**config.mk**
```make
export PLATFORM = asap7
export DESIGN_NAME = fetch_queue
export DESIGN_NICKNAME = d
export VERILOG_FILES = /design/src/rtl/lc3b_types.sv /design/src/rtl/instr_ring.sv /design/src/rtl/fetch_queue.sv
export SDC_FILE = /design/constraint.sdc
export NUM_CORES = 1
export LEC_CHECK = 0
export ABC_AREA = 0
export BUFFER_PORTS_ARGS = -buffer_cell BUFx2_ASAP7_75t_R
export CORE_MARGIN = 2
export CORE_UTILIZATION = 40
export CORNER = BC
export CTS_BUF_LIST = BUFx16f_ASAP7_75t_R
export DETAILED_ROUTE_END_ITERATION = 16
export PLACE_DENSITY = 0.65
export RECOVER_POWER = 25
export SYNTH_ARGS = -nofsm -noshare
export SYNTH_HDL_FRONTEND = slang
export SYNTH_SLANG_ARGS = --single-unit
```
**constraint.sdc**
```tcl
# times in ps, capacitances in fF
create_clock -name clk -period 450 [get_ports clk]
set_input_delay 45 -clock clk [delete_from_list [all_inputs] [get_ports clk]]
set_output_delay 45 -clock clk [all_outputs]
set_load 0.5 [all_outputs]
```
**src/rtl/lc3b_types.sv**
```systemverilog
// lc3b_types: shared LC-3b datapath types plus fetch queue state and entry definitions
package lc3b_types;
  typedef logic [15:0] lc3b_word;
  typedef logic [127:0] lc3b_datbus;
  typedef enum logic [1:0] {FQ_IDLE, FQ_REQ, FQ_DISCARD} fq_state_t;
  typedef struct packed {
    lc3b_word pc;
    lc3b_word instr;
  } fq_entry_t;
  function automatic lc3b_word line_word(lc3b_datbus line, logic [2:0] idx);
    return line[{idx, 4'b0000} +: 16];
  endfunction
endpackage

```
**src/rtl/instr_ring.sv**
```systemverilog
// instr_ring: circular instruction buffer accepting up to two pushes and one pop per cycle, with clear
module instr_ring
  import lc3b_types::*;
#(
  parameter int DEPTH = 4,
  localparam int AW = $clog2(DEPTH),
  localparam int CW = AW + 1
) (
  input  logic          clk,
  input  logic          reset,
  input  logic          clear,
  input  logic [1:0]    push_n,
  input  fq_entry_t     push0,
  input  fq_entry_t     push1,
  input  logic          pop,
  output logic [CW-1:0] count,
  output fq_entry_t     head
);
  logic [AW-1:0] head_q, head_d, tail_q, tail_d, tail1;
  logic [CW-1:0] count_q, count_d;
  logic          pop_ok;
  fq_entry_t     mem_q [DEPTH];
  fq_entry_t     mem_d [DEPTH];

  assign pop_ok = pop && count_q != '0;
  assign tail1  = tail_q + AW'(1);
  assign count  = count_q;
  assign head   = mem_q[head_q];

  // slot writes, pointer advance and occupancy; clear empties the ring and drops same-cycle traffic
  always_comb begin
    mem_d = mem_q;
    if (!clear && push_n != 2'd0) mem_d[tail_q] = push0;
    if (!clear && push_n == 2'd2) mem_d[tail1] = push1;
    head_d  = clear ? '0 : head_q + AW'(pop_ok);
    tail_d  = clear ? '0 : tail_q + AW'(push_n);
    count_d = clear ? '0 : count_q + CW'(push_n) - CW'(pop_ok);
  end

  // ring state registers
  always_ff @(posedge clk) begin
    if (reset) begin
      head_q  <= '0;
      tail_q  <= '0;
      count_q <= '0;
      for (int i = 0; i < DEPTH; i++) mem_q[i] <= '0;
    end else begin
      head_q  <= head_d;
      tail_q  <= tail_d;
      count_q <= count_d;
      mem_q   <= mem_d;
    end
  end
endmodule

```
**src/rtl/fetch_queue.sv**
```systemverilog
// fetch_queue: icache fetch FSM and PC sequencing that fills an instr_ring for decode
module fetch_queue
  import lc3b_types::*;
#(
  parameter int          DEPTH    = 4,
  parameter int          FILL     = 1,
  parameter logic [15:0] RESET_PC = 16'h0000
) (
  input  logic         clk,
  input  logic         reset,
  output logic [15:0]  icache_addr,
  output logic         icache_read,
  input  logic         icache_resp,
  input  logic [127:0] icache_rdata,
  input  logic         redirect,
  input  logic [15:0]  redirect_pc,
  input  logic         deq_ready,
  output logic         deq_valid,
  output logic [15:0]  deq_instr,
  output logic [15:0]  deq_pc
);
  localparam int CW = $clog2(DEPTH) + 1;
  localparam logic [CW-1:0] FIT_MAX = CW'(DEPTH - FILL);

  fq_state_t     state_q, state_d;
  lc3b_word      fetch_pc_q, fetch_pc_d, addr_q, addr_d;
  logic [CW-1:0] count, count_n;
  logic [2:0]    idx;
  logic [1:0]    push_n;
  logic          accept, pop;
  fq_entry_t     head, push0, push1;

  assign idx     = fetch_pc_q[3:1];
  assign accept  = state_q == FQ_REQ && icache_resp && !redirect;
  assign push_n  = !accept ? 2'd0 : (FILL == 2 && idx != 3'd7) ? 2'd2 : 2'd1;
  assign pop     = deq_valid && deq_ready && !redirect;
  assign count_n = count + CW'(push_n) - CW'(pop);
  assign push0   = '{pc: fetch_pc_q + 16'd2, instr: line_word(icache_rdata, idx)};
  assign push1   = '{pc: fetch_pc_q + 16'd4, instr: line_word(icache_rdata, idx + 3'd1)};

  instr_ring #(.DEPTH(DEPTH)) u_ring (
    .clk    (clk),
    .reset  (reset),
    .clear  (redirect),
    .push_n (push_n),
    .push0  (push0),
    .push1  (push1),
    .pop    (pop),
    .count  (count),
    .head   (head)
  );

  assign deq_valid   = count != '0;
  assign deq_instr   = head.instr;
  assign deq_pc      = head.pc;
  assign icache_read = state_q != FQ_IDLE;
  assign icache_addr = state_q == FQ_DISCARD ? addr_q : fetch_pc_q;

  // next state, fetch pc, and the in-flight address kept while a stale response drains
  always_comb begin
    state_d    = state_q;
    fetch_pc_d = fetch_pc_q;
    addr_d     = addr_q;
    if (redirect) begin
      fetch_pc_d = redirect_pc & 16'hFFFE;
      if (state_q == FQ_REQ && !icache_resp) begin
        state_d = FQ_DISCARD;
        addr_d  = fetch_pc_q;
      end else if (state_q == FQ_DISCARD && icache_resp) state_d = FQ_REQ;
    end else if (state_q == FQ_IDLE) state_d = count <= FIT_MAX ? FQ_REQ : FQ_IDLE;
    else if (icache_resp) begin
      state_d    = state_q == FQ_DISCARD || count_n <= FIT_MAX ? FQ_REQ : FQ_IDLE;
      fetch_pc_d = fetch_pc_q + {13'd0, push_n, 1'b0};
    end
  end

  // fetch state registers
  always_ff @(posedge clk) begin
    if (reset) begin
      state_q    <= FQ_IDLE;
      fetch_pc_q <= RESET_PC & 16'hFFFE;
      addr_q     <= RESET_PC & 16'hFFFE;
    end else begin
      state_q    <= state_d;
      fetch_pc_q <= fetch_pc_d;
      addr_q     <= addr_d;
    end
  end
endmodule

```
# Word-level counts from Yosys, hierarchy flattened
# Cells that the tools add are included.
[totals] ff_bits=169 inputBits=149 out_inout_bits=50
[op_classes] n_addsub=10 order_cmp=7 eq_ne=5 n_shift=2 muxes=23 bitwise=4 n_reduce_logical=25
[ops] operator="128-bit bitwise mux" count=2
[ops] operator="128-bit two-way mux" count=2
[ops] operator="128-bit by 8-bit variable part select with 16-bit output" count=2
[ops] operator="32-bit demux with 2-bit select" count=2
[ops] operator="32-bit two-way mux" count=4
[ops] operator="32-bit binary-select mux with 2-bit select" count=1
[ops] operator="16-bit two-way mux" count=4
[ops] operator="16-bit by 2-bit adder with 16-bit output" count=1
[ops] operator="16-bit by 2-bit adder with 16-bit output (second input constant)" count=1
[ops] operator="16-bit by 3-bit adder with 16-bit output (second input constant)" count=1
[ops] operator="1-bit logical AND" count=11
[ops] operator="2-bit two-way mux" count=5
[ops] operator="3-bit >= comparator (second input constant)" count=3
[ops] operator="2-bit NOT with 3-bit output" count=3
[ops] operator="2-bit AND reduction" count=4
[ops] operator="3-bit by 2-bit <= comparator with 1-bit output (second input constant)" count=2
[ops] operator="3-bit by 1-bit < comparator with 1-bit output (second input constant)" count=2
[ops] operator="2-bit nonzero test" count=3
[ops] operator="3-bit nonzero test" count=2
[ops] operator="3-bit by 1-bit subtractor with 3-bit output" count=2
[ops] operator="2-bit by 1-bit adder with 2-bit output" count=2
[ops] operator="3-bit by 1-bit adder with 3-bit output" count=1
[ops] operator="3-bit by 1-bit adder with 3-bit output (second input constant)" count=1
[ops] operator="1-bit two-way mux" count=3
[ops] operator="11 further kinds" count=12

# Logic depth before layout (Yosys ltp)
# Gate-level depths: netlist of run 1.
[depth] word_depth=12 mapped_depth=9 ltp_nobuf=5

# Modules after synthesis
# From an unflattened synthesis of run 1, not the netlist that was laid out.
[hier_totals] cells_unflattened=1632 hier_area_um2=198.536
[modules_own_cells] module="instr_ring" n_inst=1 cells_per_inst=987 area_per_inst_um2=130.564
[modules_own_cells] module="fetch_queue" n_inst=1 cells_per_inst=645 area_per_inst_um2=67.972

# Least setup slack after synthesis of run 1
# No wires, ideal clock.
[synth_path] path_kind="input-to-reg" from="input redirect" to="register u_ring.mem_q[88] (netlist name)" setup_time_ps=15.2 t_arrival_ps=192.8 path_slack_ps=242.0 path_stages=8 path_buffers=4 cell_sequence="BUFx4f -> OR4x1 -> BUFx3 -> OR3x1 -> BUFx3 -> BUFx6f -> NAND2x1 -> OA211x2"
[synth_via] elab_chain_len=8
[synth_rtl] item="start, declared" line_no="fetch_queue.sv:15" source="input logic redirect,"
[synth_rtl] item="1-bit logical NOT *" line_no="instr_ring.sv:33, instr_ring.sv:34, fetch_queue.sv:34"
[synth_rtl] item="1-bit logical AND" line_no="fetch_queue.sv:34" source="assign accept = state_q == FQ_REQ && icache_resp && !redirect;"
[synth_rtl] item="1-bit two-way mux" line_no="fetch_queue.sv:35" source="assign push_n = !accept ? 2'd0 : (FILL == 2 && idx != 3'd7) ? 2'd2 : 2'd1;"
[synth_rtl] item="2-bit nonzero test" line_no="instr_ring.sv:33" source="if (!clear && push_n != 2'd0) mem_d[tail_q] = push0;"
[synth_rtl] item="1-bit logical AND" line_no="instr_ring.sv:33"
[synth_rtl] item="128-bit two-way mux" line_no="instr_ring.sv:33"
[synth_rtl] item="128-bit bitwise mux" line_no="instr_ring.sv:34" source="if (!clear && push_n == 2'd2) mem_d[tail1] = push1;"
[synth_rtl] item="128-bit two-way mux *" line_no="instr_ring.sv:34"
[synth_rtl] item="end signal, assigned" line_no="instr_ring.sv:51" source="mem_q <= mem_d;"
[synth_rtl] item="end, declared" line_no="instr_ring.sv:22" source="fq_entry_t mem_q [DEPTH];"
# Mark *: on every way between the ends. The rest lies on a longest branch, timed or not.
# A chain may end at the register's enable or synchronous reset.

# Worst setup path in the final report of run 1
[layout_path] from="register u_ring.head_q[0]" to="output deq_pc[15]"
[layout_via] elab_chain_len=4
[layout_rtl] item="start, declared" line_no="instr_ring.sv:19" source="logic [AW-1:0] head_q, head_d, tail_q, tail_d, tail1;"
[layout_rtl] item="start signal, assigned" line_no="instr_ring.sv:43" source="head_q <= '0;"
[layout_rtl] item="start signal, assigned" line_no="instr_ring.sv:48" source="head_q <= head_d;"
[layout_rtl] item="2-bit NOT with 3-bit output (implied by the code)" line_no="instr_ring.sv:28" source="assign head = mem_q[head_q];"
[layout_rtl] item="32-bit binary-select mux with 2-bit select" line_no="instr_ring.sv:28"
[layout_rtl] item="32-bit two-way mux (implied by the code) (2 in series)" line_no="instr_ring.sv:28"
[layout_rtl] item="end, declared" line_no="fetch_queue.sv:20" source="output logic [15:0] deq_pc"
# Every way passes these cells. The select of a mux whose other input is x is not followed.

==> out/qor.yml, run 1 <==
port_buffers: 195
ctsHoldBuffers: 0
clock_path_buffers: 2
drtIter0Drc: 258
slowest_stage: "DFFHQNx1"
cts_sinks: 163
gp_congestion: 0.5591
start_util_pct: 40.60
finalPower_mw: 1.439
wirelength_mm: 3.530
io_pins: 199
tightest_slew_ps: 313.1
critical-path-top-delay-family: "flip-flops"
cp-startpoint: "u_ring.head_q[0]"
firstDrtPassIters: 4
die_w_um: 22.82
slowest_delay_ps: 151
clk_pin_slew_ps: 10
crit_type: "flip-flop to output pin"
maxCapViolations: 1
ys_ff_latch: 163
syn-cell-area_um2: 141.7
layout_common_cells: "BUFx2, DFFHQNx1, OA211x2"
clk_latency_ps: 49
synth_ff_type: "DFFHQNx1"
antenna_cells: 0
fmax_mhz: 2555
hold_class: "input port to flip-flop"
finalCritPeriodShare_pct: 86.98
dieArea_um2: 520.9
cts-root-buf: "BUFx16f"
crit_path_start_kind: "flip-flop"
fin_nets: 1469
cp_data_arrival_time_ps: 346
fin_skew_ps: 5.687
core_area_um2: 349.1
grt_max_degree: 85
wl_per_cell_um: 2.400
cts_resized: 0
avgSynthCellArea_um2: 0.1185
grt_pass1_wl_mm: 5.383
cts_buffers: 17
finalSetupViolations: 0
first_global_vias: 9847
cts_tree: "done"
synth_cell_type_count: 39
final_layout_size_suffix_gt1_share_pct: 37.66
p_leak_nw: 104.6
cp.buffers_inverters: 2
path_max_fanout: 48
status: "finished, violations left"
via_count: 10850
cp-end-kind: "output pin"
period_needed_ps: 391.4
fp-row-count: 69
grt_overflow: 0
synthArstFlopShare_pct: 0
syn_to_final_growth_pct: 12.90
dp_hpwl_mm: 2.475
fin_util_pct: 45.84
rsz0062_at_grt: "no"
required_ps: 405
drc: 0
grt_usage_pct: 7.958
hold_viol_final: 0
p_per_area_nw_per_um2: 8993
fin_hold_ws_ps: 12.45
tns_ps: 0
max_slew_margin_pct: 2.166
final_max_slew_viol_count: 0
post-cts-setup-buffers: 0
violations: "capacitance limit"
ant_nets: 0
placed_cells: 1439
timing.rr.start: "state_q[0]"
synth_cells: 1196
h-tree-depth: 4
yosys_warnings: 1
ir_drop_mv: 5.289
layout_commonest_cell: "BUFx2"
vias_per_cell: 7.373
ys_seq_area_share_pct: 33.54
die_h_um: 22.82
hold_path_startpoint: "redirect_pc[13]"
path_cells: "BUFx6f -> NAND2x1 -> OA211x2 -> AO21x1 -> BUFx2"
fin_cells: 1471
## final cells by class
cell class,count,area (um^2)
fillers,1817,189.1
multi-input cells,783,79.20
flip-flops and latches,163,47.55
repair buffers,213,15.91
inverters,140,6.182
clock buffers,19,6.094
well taps,138,4.024
clock inverters,13,0.9769
tie cells,2,0.08748
## report_power, final
| group | internal (mW) | leakage, nW | total, mW | switching, mW |
|---|---|---|---|---|
| clock network | 0.398 | 6.87 | 0.652 | 0.254 |
| registers | 0.563 | 26.8 | 0.577 | 0.0142 |
| logic | 0.107 | 70.9 | 0.210 | 0.103 |
## metal layers
layer  global-route usage (%)  routed length (um)  share of wire, %
M7                          0                   0                 0
M6                     0.2093                  10              0.28
M5                      2.333                 140               4.0
M4                      4.877                 460                13
M3                      14.12                1530                43
M2                      17.70                1388                39
## flip-flops by register name, indices dropped and copies added (netlist names)
| name | flops |
|---|---|
| addr_q | 15 |
| state_q | 2 |
| u_ring.count | 3 |
| u_ring.head_q | 2 |
| u_ring.mem_q | 124 |
| fetch_pc_q | 15 |
| u_ring.tail_q | 2 |
## kinds of logic (layout without fill, tap and decap cells)
kind of cell    after synthesis  in the layout  share of synthesized area (%)
xor+xnor                     20             20                          2.304
simple gates                309            309                          19.36
other cells                   1              2                        0.03086
buf+inv                     249            385                          10.54
flops                       163            163                          33.54
compound gates              454            454                          34.22
## worst register-to-register path, stage delays in order, from the launching register on
cell	delay, ps
DFFHQNx1	66
OR4x1	59
OR3x1	95
OR2x2	45
OA211x2	26
## per-stage QoR
stage | setup WS (ps) | instance area, um^2
final | 58.58 | 160.0
after global routing | 43.26 | 160.0
after CTS | 96.88 | 160.1
after detailed placement | 116.6 | 153.0
after global placement | 118.5 | 153.0
after floorplan | 242.0 | 141.8
## path summary, 6_finish.rpt
kind | end | slack, ps | cells past startpoint
max | deq_pc[15] | 59 | 5
min | fetch_pc_q[13] | 12 | 3
max reg2reg | u_ring.mem_q[22] | 153 | 4
min reg2reg | u_ring.mem_q[109] | 45 | 2
## synthesized netlist by cell type (all sizes together) (2+ instances only)
cell	instances	area [um^2]
OR3	37	3.281
AND4	2	0.2041
AO22	8	1.050
INV	140	6.182
AOI211	2	0.3499
OAI21	17	1.983
OA21	27	2.756
OA211	155	18.08
OR2	39	3.412
AO32	4	0.4666
DFFHQN	163	47.53
AND2	14	1.225
NOR2	50	4.374
NAND2	130	11.37
BUF	109	8.763
AO21	154	13.47
AOI21	82	9.564
XNOR2	19	3.106
OR4	8	0.8311
AND3	25	2.187
Power figures use the tool's default switching activity.
==> inputs of run 2 (changes only) <==
--- a/config.mk
+++ b/config.mk
@@ -12,7 +12,6 @@
 export CORNER = BC
 export CTS_BUF_LIST = BUFx16f_ASAP7_75t_R
 export DETAILED_ROUTE_END_ITERATION = 16
-export PLACE_DENSITY = 0.65
 export RECOVER_POWER = 25
 export SYNTH_ARGS = -nofsm -noshare
 export SYNTH_HDL_FRONTEND = slang
==> run 2 against run 1 <==
- the flow now finishes without violations
- sequential share of layout area is 0.26 points lower
- register-to-register slack got worse by 30 ps
- final area is 0.92% higher
- power is 5.1% higher
- worst setup slack improved by 13 ps
- combinational power is 2% higher
- critical endpoint is now deq_instr[15]
==> out/qor.yml, run 2 (same netlist as run 1, synthesis figures left out) <==
p_sw_uw: 384.4  # +3.6%
postLayoutCellArea_um2: 161.5  # +0.92%
drc: 0  # unchanged
core_area_um2: 349.1  # unchanged
cts_buffers: 17  # unchanged
wl_m3_mm: 1.524  # -0.39%
h-tree-depth: 4  # unchanged
max_slew_margin_pct: 39.86  # +38 points
crit_type: "flip-flop to output pin"
final_layout_size_suffix_gt1_share_pct: 37.95  # +0.29 points
tns_ps: 0  # unchanged
required_ps: 405  # about the same
crit_path_start_kind: "flip-flop"
reg_top3: "u_ring.mem_q: 124 flops, addr_q: 15 flops, fetch_pc_q: 15 flops"
ctsHoldBuffers: 0  # unchanged
largest_reg_flops: 124  # unchanged
antenna_cells: 0  # unchanged
die_w_um: 22.82  # unchanged
drtIter0Drc: 237  # -8.1%
cts_tree: "done"
dieArea_um2: 520.9  # unchanged
rsz0062_at_grt: "no"
grt_overflow: 0  # unchanged
firstDrtPassIters: 4  # unchanged
p_comb_share_pct: 14.1  # -0.5 points
status: "completed"
wirelength_mm: 3.648  # +3.3%
grt_usage_pct: 8.207  # +0.25 points
dp_slack_ps: 135.9  # +19.21 ps
clock_path_buffers: 2  # unchanged
grt_max_degree: 85  # unchanged
tightest_slew_ps: 192.4  # -120.6 ps
dp_hpwl_mm: 2.538  # +2.6%
vias_per_cell: 7.514  # +1.9%
p_leak_nw: 105.7  # +1.1%
layout_common_cells: "BUFx2, DFFHQNx1, OA211x2"
post-cts-setup-buffers: 0  # unchanged
final_max_slew_viol_count: 0  # unchanged
wl_per_cell_um: 2.475  # +3.1%
finalSetupViolations: 0  # unchanged
layout_commonest_cell: "BUFx2"
hold_viol_final: 0  # unchanged
cts_sinks: 163  # unchanged
syn_to_final_growth_pct: 13.94
start_util_pct: 40.60  # unchanged
die_h_um: 22.82  # unchanged
period_needed_ps: 378.8  # -12.64 ps
place_area_um2: 153.3  # +0.13%
port_buffers: 195  # unchanged
setup_slack_ps: 71.22  # +12.64 ps
fp-row-count: 69  # unchanged
pwr-share-seq_pct: 37.9  # -2.2 points
grt_pass1_wl_mm: 5.513  # +2.4%
cp_data_arrival_time_ps: 334  # -13 ps
first_global_vias: 9894  # +0.48%
ant_nets: 0  # unchanged
p_clk_share_pct: 47.9  # +2.6 points
cts-root-buf: "BUFx16f"
finalCritPeriodShare_pct: 84.17  # -2.8 points
maxCapViolations: 0  # -1
ir_drop_mv: 5.089  # -3.8%
fin_skew_ps: 5.167  # -0.5202 ps
swShare_pct: 25.41  # -0.36 points
via_count: 11080  # +2.1%
internal-power_mw: 1.128  # +5.6%
hold_class: "input port to flip-flop"
p_per_area_nw_per_um2: 9366  # +4.1%
io_pins: 199  # unchanged
fin_nets: 1472  # +0.20%
gp_congestion: 0.5693  # +1.8%
fmax_mhz: 2640  # +3.3%
cts_resized: 0  # unchanged
wl_m2_mm: 1.489  # +7.3%
path_max_fanout: 32  # -33%
clk_latency_ps: 48  # about the same
cp-end-kind: "output pin"
route.m4.wl_um: 462  # +0.43%
clk_pin_slew_ps: 11  # about the same
regMostFlops: "u_ring.mem_q"
-- run 2: cell count changes in the layout (fill, tap and decap cells not counted), sizes merged --
cell / change
BUF: +6
INV: -5
CKINVDC: +2
-- run 2: final timing paths --
| check | startpoint | end | slack [ps] | depth (start not counted) |
|---|---|---|---|---|
| max reg2reg | state_q[0] | u_ring.mem_q[25] | 123 | 5 |
| max | u_ring.head_q[1] | deq_instr[15] | 71 | 5 |
| min | redirect_pc[2] | fetch_pc_q[2] | 12 | 3 |
| min reg2reg | u_ring.mem_q[103] | u_ring.mem_q[103] | 45 | 2 |
-- run 2: per-layer routing --
layer	up-vias	part of all wire [%]	track usage, %
M7	-	0	0
M3	612	42	13.94
M2	5994	41	18.96
M4	139	13	4.672
M6	0	0.41	0.2558
M5	12	4.3	2.771
M1	4319	-	-
-- run 2: metrics by stage --
stage | total power [mW] | hold WS [ps] | std cells | util [%]
floorplan | 0.7467 | 43.94 | 1197 | -
global placement | 0.8033 | 45.06 | 1442 | 43.90
detailed placement | 0.8042 | 44.98 | 1442 | 43.90
CTS | 1.518 | 8.870 | 1474 | 46.30
global route | 1.545 | 7.913 | 1474 | 46.26
finish | 1.513 | 12.19 | 1474 | 46.26
-- run 2: area by class of cell --
type | instances | area [um^2]
repair buffers | 216 | 16.07
fillers | 1866 | 187.6
well taps | 138 | 4.024
flip-flops and latches | 163 | 47.56
inverters | 140 | 6.182
clock inverters | 10 | 1.312
clock buffers | 22 | 7.057
tie cells | 2 | 0.08748
multi-input cells | 783 | 79.20
-- run 2: power groups by stage --
stage                     Clock [mW]  Combinational [mW]  Sequential (mW)
after global placement             0               0.214            0.590
after floorplan                    0               0.161            0.585
after CTS                      0.728               0.215            0.574
final                          0.725               0.214            0.574
after detailed placement           0               0.214            0.590
after global routing           0.746               0.224            0.574
-- run 2: worst max-delay path, cell delays in order, from the launching register on --
cell	delay [ps]
DFFHQNx1	35
BUFx2	48
INVx1	89
OA211x2	64
AO21x1	20
BUFx2	16
==> inputs of run 3 (changes only) <==
--- a/config.mk
+++ b/config.mk
@@ -5,7 +5,7 @@
 export SDC_FILE = /design/constraint.sdc
 export NUM_CORES = 1
 export LEC_CHECK = 0
-export ABC_AREA = 0
+export ABC_AREA = 1
 export BUFFER_PORTS_ARGS = -buffer_cell BUFx2_ASAP7_75t_R
 export CORE_MARGIN = 2
 export CORE_UTILIZATION = 40
==> constraint.sdc (replaced) <==
# times in ps, capacitances in fF
create_clock -name clk -period 330 [get_ports clk]
set_input_delay 33 -clock clk [delete_from_list [all_inputs] [get_ports clk]]
set_output_delay 33 -clock clk [all_outputs]
set_load 0.5 [all_outputs]
==> run 3 against run 2 <==
- synthesized cell count down 13%
- global-route usage up 0.34 points
- die area decreased by 5.4%
- worst setup slack worse by 35 ps
- critical endpoint is now u_ring.mem_q[62]
==> out/qor.yml, run 3 <==
wl_per_cell_um: 2.683  # +8.4%
multi_input_area_um2: 74.81  # -5.5%
layout.area.seq_um2: 47.53  # about the same
cp_data_arrival_time_ps: 326  # -8 ps
fillers: 1689  # -9.5%
cp-end-kind: "flip-flop"
cts_resized: 0  # unchanged
hold_depth: 4  # +1
hold_viol_final: 0  # unchanged
clk_pin_slew_ps: 14  # +4 ps
cts_tree: "done"
fmax_mhz: 3408
synthArstFlopShare_pct: 0  # unchanged
synth.most_common_cell: "AO21x1"
finalCritPeriodShare_pct: 88.92
max_slew_margin_pct: 42.84  # +3.0 points
dieArea_um2: 492.7  # -5.4%
h-tree-depth: 4  # unchanged
final_layout_size_suffix_gt1_share_pct: 31.21  # -6.7 points
grt_pass1_wl_mm: 5.272  # -4.4%
fp-row-count: 66  # -4.3%
period_needed_ps: 293.5
gp_congestion: 0.5794  # +1.8%
layout_commonest_cell: "AO21x1"
via_count: 10300  # -7.0%
grt_overflow: 0  # unchanged
synth_cells: 1044  # -13%
post-cts-setup-buffers: 0  # unchanged
finalSetupViolations: 0  # unchanged
path_max_fanout: 21  # -34%
hold_end: "fetch_pc_q[15]"
dp_hpwl_mm: 2.427  # -4.4%
regMostFlops: "u_ring.mem_q"
r2r_slack_ps: 37  # -87 ps
fin_nets: 1331  # -9.6%
crit_path_start_kind: "flip-flop"
ys_ff_latch: 163  # unchanged
crit_type: "flip-flop to flip-flop"
wirelength_mm: 3.560  # -2.4%
firstDrtPassIters: 4  # unchanged
required_ps: 363  # -42 ps
grt_usage_pct: 8.543  # +0.34 points
fin_cells: 1327  # -10%
final_max_slew_viol_count: 0  # unchanged
placed_cells: 1293  # -10%
io_pins: 199  # unchanged
avgSynthCellArea_um2: 0.1269  # +7.1%
ys_seq_area_share_pct: 35.88  # +2.3 points
core_area_um2: 323.3  # -7.4%
synth_cell_type_count: 35  # -10%
grt_max_degree: 72  # -15%
fin_skew_ps: 6.732  # +1.565 ps
tightest_slew_ps: 182.9  # -9.528 ps
die_h_um: 22.20  # -2.7%
reg_top3: "u_ring.mem_q: 124 flops, addr_q: 15 flops, fetch_pc_q: 15 flops"
synth_area_leaders: "DFFHQNx1, AO21x1, AOI21x1"
start_util_pct: 40.97  # +0.37 points
status: "completed"
ir_drop_mv: 6.772  # +33%
hold_path_startpoint: "redirect_pc[15]"
yosysTopAreaCellShare_pct: 35.88  # +2.3 points
r2r_cells: 9  # +4
port_buffers: 195  # unchanged
syn_to_final_growth_pct: 14.88
first_global_vias: 9357  # -5.4%
p_per_area_nw_per_um2: 12840  # +37%
p_leak_nw: 91.35  # -14%
cts-root-buf: "BUFx16f"
synth_ff_type: "DFFHQNx1"
drtIter0Drc: 263  # +11%
largest_reg_flops: 124  # unchanged
ctsHoldBuffers: 2  # +2
yosys-top-cells-count: "AO21x1, DFFHQNx1, AOI21x1"
rsz0062_at_grt: "no"
clock_path_buffers: 2  # unchanged
antenna_cells: 0  # unchanged
vias_per_cell: 7.759  # +3.3%
layout_common_cells: "AO21x1, BUFx2, DFFHQNx1"
die_w_um: 22.20  # -2.7%
ant_nets: 0  # unchanged
r2r_end: "u_ring.mem_q[62]"
cts_buffers: 17  # unchanged
drc: 0  # unchanged
timing.rr.start: "fetch_pc_q[3]"
maxCapViolations: 0  # unchanged
synth_top_cell_by_area: "DFFHQNx1"
syn-cell-area_um2: 132.5  # -6.5%
yosys_warnings: 1  # unchanged
tns_ps: 0  # unchanged
clk_latency_ps: 50  # +2 ps
cts_sinks: 163  # unchanged
hold_class: "input port to flip-flop"
-- run 3: cell types whose count changed in the layout (fill, tap and decap cells not counted), sizes merged, moves of 7 or more --
cell / previous run / this run
INV: 148 / 52
OA21: 27 / 66
OA211: 155 / 11
AO21: 154 / 299
XOR2: 1 / 15
OR2: 39 / 1
AOI21: 82 / 141
AO221: 1 / 32
OR3: 37 / 1
XNOR2: 19 / 0
AND3: 25 / 14
NOR2: 50 / 37
AND2: 14 / 21
NAND2: 130 / 66
-- run 3: power by group --
part           internal [mW]  total (mW)  switching, mW
Sequential             0.770       0.785         0.0151
Combinational          0.139       0.288          0.149
Clock                  0.505       0.882          0.377
-- run 3: how the worst max path moves through the flow --
stage,endpoint,cells after the start,slack (ps),startpoint
2_1_floorplan,fetch_pc_q[7],9,123,state_q[0]
3_3_place_gp,u_ring.mem_q[39],8,75,redirect
3_5_place_dp,u_ring.mem_q[38],8,73,redirect
4_1_cts,deq_pc[15],6,63,u_ring.head_q[1]
5_1_grt,fetch_pc_q[13],10,28,fetch_pc_q[3]
6_report,u_ring.mem_q[62],9,37,fetch_pc_q[3]
-- run 3: metal layers --
| metal | share of wire, % | up-vias | wire length [um] | GRT usage [%] |
|---|---|---|---|---|
| M6 | 0 | 0 | 0 | 0 |
| M1 | - | 3962 | - | - |
| M7 | 0 | - | 0 | 0 |
| M2 | 39 | 5563 | 1395 | 19.35 |
| M5 | 4.6 | 2 | 165 | 2.405 |
| M4 | 13 | 146 | 469 | 5.149 |
| M3 | 43 | 623 | 1529 | 15.13 |
-- run 3: area by class of cell --
cell class | instances | area share, %
inverter | 41 | 1.265
timing repair buffer | 217 | 10.60
clock buffer | 17 | 3.583
tie | 2 | 0.05749
tap | 132 | 2.529
multi-input combinational | 740 | 49.16
clock inverter | 15 | 1.571
sequential | 163 | 31.24
-- run 3: kinds of logic after synthesis --
family                 count (synthesis)  share of synthesized area (%)
AO/OA/AOI/OAI                        576                          44.26
flip-flops                           163                          35.88
AND/OR/NAND/NOR                      149                          10.64
buffers and inverters                140                          7.342
XOR/XNOR                              15                          1.838
other                                  1                        0.03302
-- run 3: through the flow --
step | hold WS (ps) | util [%] | area (um^2) | power [mW] | setup WS, ps
after floorplan | 34.31 | - | 132.5 | 1.021 | 123.0
after detailed placement | 35.47 | 44.74 | 144.7 | 1.097 | 73.07
final | 8.169 | 47.06 | 152.2 | 1.955 | 36.55
after global placement | 35.16 | 44.74 | 144.7 | 1.096 | 74.75
after CTS | 7.995 | 47.21 | 152.7 | 1.961 | 62.97
after global routing | 7.587 | 47.06 | 152.2 | 1.998 | 27.61
-- run 3: critical path, cell delays in order (launching register included) --
cell and delay (ps):
DFFHQNx1 34, BUFx3 22, INVx1 65, AND2x2 32, NAND2x1 16, NOR2x2 17, INVx2 7, OR4x1 28
XOR2x2 29, AOI21x1 11
